## config.mk

```make
export PLATFORM = ihp-sg13g2
export DESIGN_NAME = mac_dot_sequencer
export DESIGN_NICKNAME = d
export VERILOG_FILES = /design/src/rtl/mac_dot_sequencer_pkg.sv /design/src/rtl/mac_dot_sequencer_mac_unit.sv /design/src/rtl/mac_dot_sequencer.sv
export SDC_FILE = /design/constraint.sdc
export NUM_CORES = 1
export LEC_CHECK = 0
export BUFFER_PORTS_ARGS = -buffer_cell sg13g2_buf_1
export CORE_MARGIN = 24
export CORE_UTILIZATION = 55
export DETAILED_ROUTE_END_ITERATION = 10
export PLACE_DENSITY = 0.73
export SETUP_SLACK_MARGIN = 0.15
export SLEW_MARGIN = 20
export SYNTH_ARGS = -nofsm -noshare
export SYNTH_HDL_FRONTEND = slang
export SYNTH_HIERARCHICAL = 1
export SYNTH_SLANG_ARGS = --single-unit
```

## constraint.sdc

```tcl
create_clock -name clk -period 5.2 [get_ports clk]
set_clock_uncertainty 0.15 [all_clocks]
set_input_delay 0.78 -clock clk [delete_from_list [all_inputs] [get_ports clk]]
set_output_delay 0.78 -clock clk [all_outputs]
set_load 0.02 [all_outputs]
```

## src/rtl/mac_dot_sequencer_pkg.sv

```systemverilog
// Shared definitions for the dot-product sequencer: operand/result widths
// and the FSM state encoding.
package mac_dot_sequencer_pkg;

  localparam int OP_W  = 8;
  localparam int RES_W = 16;

  typedef enum logic [1:0] {
    S_IDLE  = 2'd0,
    S_ACCUM = 2'd1,
    S_DONE  = 2'd2
  } state_t;

endpackage

```

## src/rtl/mac_dot_sequencer_mac_unit.sv

```systemverilog
// Multiply-accumulate datapath: the first enabled cycle loads a*b, and later
// cycles add a*b with 16-bit wrap and a sticky carry-out flag.
module mac_unit
  import mac_dot_sequencer_pkg::*;
(
  input  logic             clk,
  input  logic             rst_n,
  input  logic             en,
  input  logic             clr_mult,
  input  logic [OP_W-1:0]  a,
  input  logic [OP_W-1:0]  b,
  output logic [RES_W-1:0] acc,
  output logic             ovf
);

  logic [RES_W-1:0] prod;
  logic [RES_W:0]   sum;

  // An 8x8 unsigned product always fits in 16 bits, so it is exact.
  assign prod = RES_W'(a) * RES_W'(b);
  assign sum  = {1'b0, acc} + {1'b0, prod};

  always_ff @(posedge clk or negedge rst_n) begin
    if (!rst_n) begin
      acc <= '0;
      ovf <= 1'b0;
    end else if (en) begin
      if (clr_mult) begin
        acc <= prod;
        ovf <= 1'b0;
      end else begin
        acc <= sum[RES_W-1:0];
        ovf <= ovf | sum[RES_W];
      end
    end
  end

endmodule

```

## src/rtl/mac_dot_sequencer.sv

```systemverilog
// Dot-product sequencer: accepts a length command, accumulates that many
// operand pairs through mac_unit, then presents the result until it is taken.
module mac_dot_sequencer
  import mac_dot_sequencer_pkg::*;
#(
  parameter int LEN_W = 4
) (
  input  logic             clk,
  input  logic             rst_n,
  input  logic             start,
  input  logic [LEN_W-1:0] len,
  output logic             cmd_ready,
  input  logic             abort,
  input  logic             in_valid,
  output logic             in_ready,
  input  logic [OP_W-1:0]  in_a,
  input  logic [OP_W-1:0]  in_b,
  output logic             out_valid,
  input  logic             out_ready,
  output logic [RES_W-1:0] out_result,
  output logic             out_ovf,
  output logic             busy,
  output logic [1:0]       dbg_state
);

  localparam int CNT_W = LEN_W + 1;

  state_t             state_q, state_d;
  logic [CNT_W-1:0]   count_q;
  logic               first_q;
  logic               cmd_accept;
  logic               transfer;
  logic               last_xfer;
  logic [CNT_W-1:0]   len_count;

  // Handshakes: a beat moves on any rising edge where valid and ready are both
  // high. In ACCUM an asserted abort suppresses the operand beat even though
  // in_ready is high, so the operands are dropped and never accumulated.
  assign cmd_accept = (state_q == S_IDLE) && start;
  assign transfer   = (state_q == S_ACCUM) && in_valid && !abort;
  assign last_xfer  = transfer && (count_q == CNT_W'(1));
  assign len_count  = (len == '0) ? {1'b1, {LEN_W{1'b0}}} : {1'b0, len};

  always_comb begin
    state_d = state_q;
    case (state_q)
      S_IDLE: begin
        if (start) state_d = S_ACCUM;
      end
      S_ACCUM: begin
        if (abort)          state_d = S_IDLE;
        else if (last_xfer) state_d = S_DONE;
      end
      S_DONE: begin
        if (out_ready) state_d = S_IDLE;
      end
      default: state_d = S_IDLE;
    endcase
  end

  always_ff @(posedge clk or negedge rst_n) begin
    if (!rst_n) begin
      state_q <= S_IDLE;
      count_q <= '0;
      first_q <= 1'b0;
    end else begin
      state_q <= state_d;
      if (cmd_accept) begin
        count_q <= len_count;
        first_q <= 1'b1;
      end else if (transfer) begin
        count_q <= count_q - CNT_W'(1);
        first_q <= 1'b0;
      end
    end
  end

  mac_unit u_mac (
    .clk      (clk),
    .rst_n    (rst_n),
    .en       (transfer),
    .clr_mult (first_q),
    .a        (in_a),
    .b        (in_b),
    .acc      (out_result),
    .ovf      (out_ovf)
  );

  assign cmd_ready = (state_q == S_IDLE);
  assign busy      = (state_q != S_IDLE);
  assign in_ready  = (state_q == S_ACCUM);
  assign out_valid = (state_q == S_DONE);
  assign dbg_state = state_q;

endmodule

```

==> results.txt <==
* Number of buffer cells added on primary ports: 48
- After detailed routing, the Metal4 layer carries 439 um of wire.
- Final worst path period need: 4560 ps
- Counting every net in the synthesized netlist gives 817.
- Global Route Usage Sum: 0.0712
- Based on the critical path, the design can be clocked at up to 0.219 GHz.
- Insertion delay of the later-clocked pin in the worst-skew pair: 190 ps
* # setup viols final: 0
* I/O pin count: 49
- Relative to the synthesized area, the layout overhead comes to -1.90%.
- Category of the critical setup timing path: in -> reg
* Post-CTS Hold Fix Bufs: 0
* Worst-path maximum fanout: 8
- Across the run, the number of max-cap violations was 0.
* Post-CTS Setup Bufs: 0
- The worst setup path is launched from a primary input.
- Pins over their fanout limit: 0
- # Taps: 0
- Counting flops and latches in the post-synthesis netlist gives 25.
- At the worst endpoint, the required time is 5120 ps.
- Least-Margin Pin Slew: 395 ps
- Hold Fails Final Rpt: 0
* Die Width: 178 um
- Counting along the longest clock path gives a buffer depth of 2.
- The worst pin sits at a relative slew slack of 0.842.
- Worst EP arrival: 4480 ps
- Total power divided by cell area: 196 mW/mm2
* Most frequent cells in the layout: nand2_1 (110), buf_1 (88), o21ai_1 (74)
- Overall power after layout: 1780 uW
- Synthesis produced 791 cells.
- DR pass1 iterations: 4
- Hold path cells: 2
- Among all flip-flop cells after synthesis, the most frequent one is dfrbpq_1.
- Number of clock sinks seen by CTS: 25
- The min-delay analysis places its worst path in the category reg -> reg.
- Setup repair after global routing left no endpoint under its margin.
- Most common cell after layout, fill and taps aside: nand2_1
* Chip height: 178 um
- Summing over every cut layer, the via total after detailed routing is 5322.
- Post-DR wirelength/cell: 20.4 um
* Leakage dissipation: 0.472 uW
- CTS clock-pin slew for the worst setup and hold paths: 40 ps
- Detail Route Metal3 WL: 7480 um
* Site row count: 33
- Summed over all nets, the half-perimeter wirelength after detailed placement is 14200 um.
- # nets final: 849
- The number of slew-limit violations in the final report came to 0.
- Counting distinct cell types in the post-synthesis netlist gives 39.
* Final worst-path cycle share: 0.877
- Ant diodes: 0
- Wire length of the first global-routing pass: 28300 um
- Effective utilization at floorplan: 0.574
* Core Area: 0.0162 mm2
* Largest net degree at the start of global routing: 9
- Worst voltage drop across the vdd grid: 4.72 mV
- After synthesis the cells add up to 0.00928 mm2.
- PostCTS Resize Cnt: 0
- Maximum level of the CTS H-tree: 2
- CTS tree: done
- Clock buffers created by TritonCTS: 5
- Routability-driven placement finished with a final weighted congestion of 0.547.
- Total negative setup slack: 0 ps
- The number of antenna violations at the first check in global routing is 0.
* Final global-route overflow total: 0
- CTS placed an instance of buf_4 at the clock tree root.
- For this run, the register share of the synthesized area comes to 0.132.
- Counting cells, the worst reg-to-reg path comes to 20.
- Fraction of layout cells with a size suffix above 1: 0.0388
- After the first detailed-routing iteration, the DRC count stood at 250.
- STA classifies the critical path endpoint as a register.
- The routed design has 16800 um of wire.
- Residual DRC count: 0
* Post-Synthesis Mean Instance Area: 11.7 um2
- In the final routing, the length of wire on Metal2 measures 8860 um.
* Warnings, synthesis: 4
* Hold Slack: 177 ps
* Final ANT Viol Nets: 0
- The number of global-route vias before repair is 5174.
* DR vias/cell: 6.46
* Die Outline Area: 0.0316 mm2
- The run finished with clean final reports.
==> stage by stage <==
stage,util,area [um2],setup slack (ps),cells
after floorplan,-,9280,1220,791
after global placement,0.558,9010,673,816
after detailed placement,0.558,9010,445,816
after CTS,0.563,9100,637,824
after global routing,0.563,9100,266,824
final,0.563,9100,641,824
==> registers in the layout, summed over array words and instances (netlist names) <==
| name | flops |
|---|---|
| dbg_state | 2 |
| u_mac/acc | 16 |
| first_q | 1 |
| count_q | 5 |
| u_mac/ovf | 1 |
==> where the power goes <==
part / internal [uW] / switching [uW] / total (uW)
registers: 356 / 60.1 / 416
logic: 551 / 736 / 1290
clock network: 37.3 / 41.7 / 79.3
==> per-layer routing <==
layer	global-route usage	part of all wire	vias to the layer above
Metal1	-	-	2784
Metal4	0	0.026	0
Metal2	0.181	0.53	2406
Metal5	0	0	-
Metal3	0.111	0.45	132
==> synth_stat cells, types with 12 or more instances <==
library cell | count | share of area
nand3_1 | 18 | 0.018
nand2_1 | 110 | 0.086
a221oi_1 | 16 | 0.025
mux2_1 | 22 | 0.043
and2_1 | 24 | 0.023
buf_2 | 13 | 0.013
buf_8 | 12 | 0.031
inv_1 | 36 | 0.021
nand4_1 | 12 | 0.014
nor2_1 | 61 | 0.048
a21oi_1 | 51 | 0.050
o21ai_1 | 74 | 0.072
nor3_1 | 17 | 0.017
nand2b_1 | 24 | 0.023
or2_1 | 19 | 0.019
buf_1 | 28 | 0.022
dfrbpq_1 | 25 | 0.13
xor2_1 | 24 | 0.038
a21o_1 | 22 | 0.030
xnor2_1 | 67 | 0.10
a22oi_1 | 33 | 0.039
==> cells by family after synthesis <==
logic type	share of synthesized area
AO/OA/AOI/OAI	0.227
XOR/XNOR	0.142
buffers and inverters	0.120
flip-flops	0.132
multiplexers	0.0471
AND/OR/NAND/NOR	0.332
==> worst paths after layout <==
kind | start | to | slack (ps)
min in group asynchronous | rst_n | count_q[2] | 760
worst max-delay path | in_a[0] | u_mac/acc[13] | 640
worst min-delay path | u_mac/acc[13] | u_mac/acc[13] | 180
max in group asynchronous | rst_n | u_mac/acc[2] | 3850
worst max register to register | u_mac/acc[0] | u_mac/acc[13] | 1480
worst min register to register | u_mac/acc[13] | u_mac/acc[13] | 180
==> worst max-delay path, stage by stage <==
cell and delay [ps]:
buf_1 70, buf_1 170, buf_1 190, and2_1 170
nor2_1 60, a221oi_1 250, nand2_2 120, a221oi_1 270
nor4_1 130, nor4_2 260, a21oi_2 120, a221oi_1 310
a21o_2 200, nand3_1 130, a21oi_2 200, a221oi_1 110
nand4_1 90, buf_1 190, a21oi_2 110, o21ai_1 170
mux2_1 200, a22oi_1 90, o21ai_1 60
==> area by class of cell <==
type	instances	area [um2]
clock inverters	3	16.3
repair buffers	88	639
clock buffers	5	72.6
inverters	37	207
flip-flops and latches	25	1220
fillers	976	7060
multi-input cells	666	6940
(Power assumes the default switching activity.)
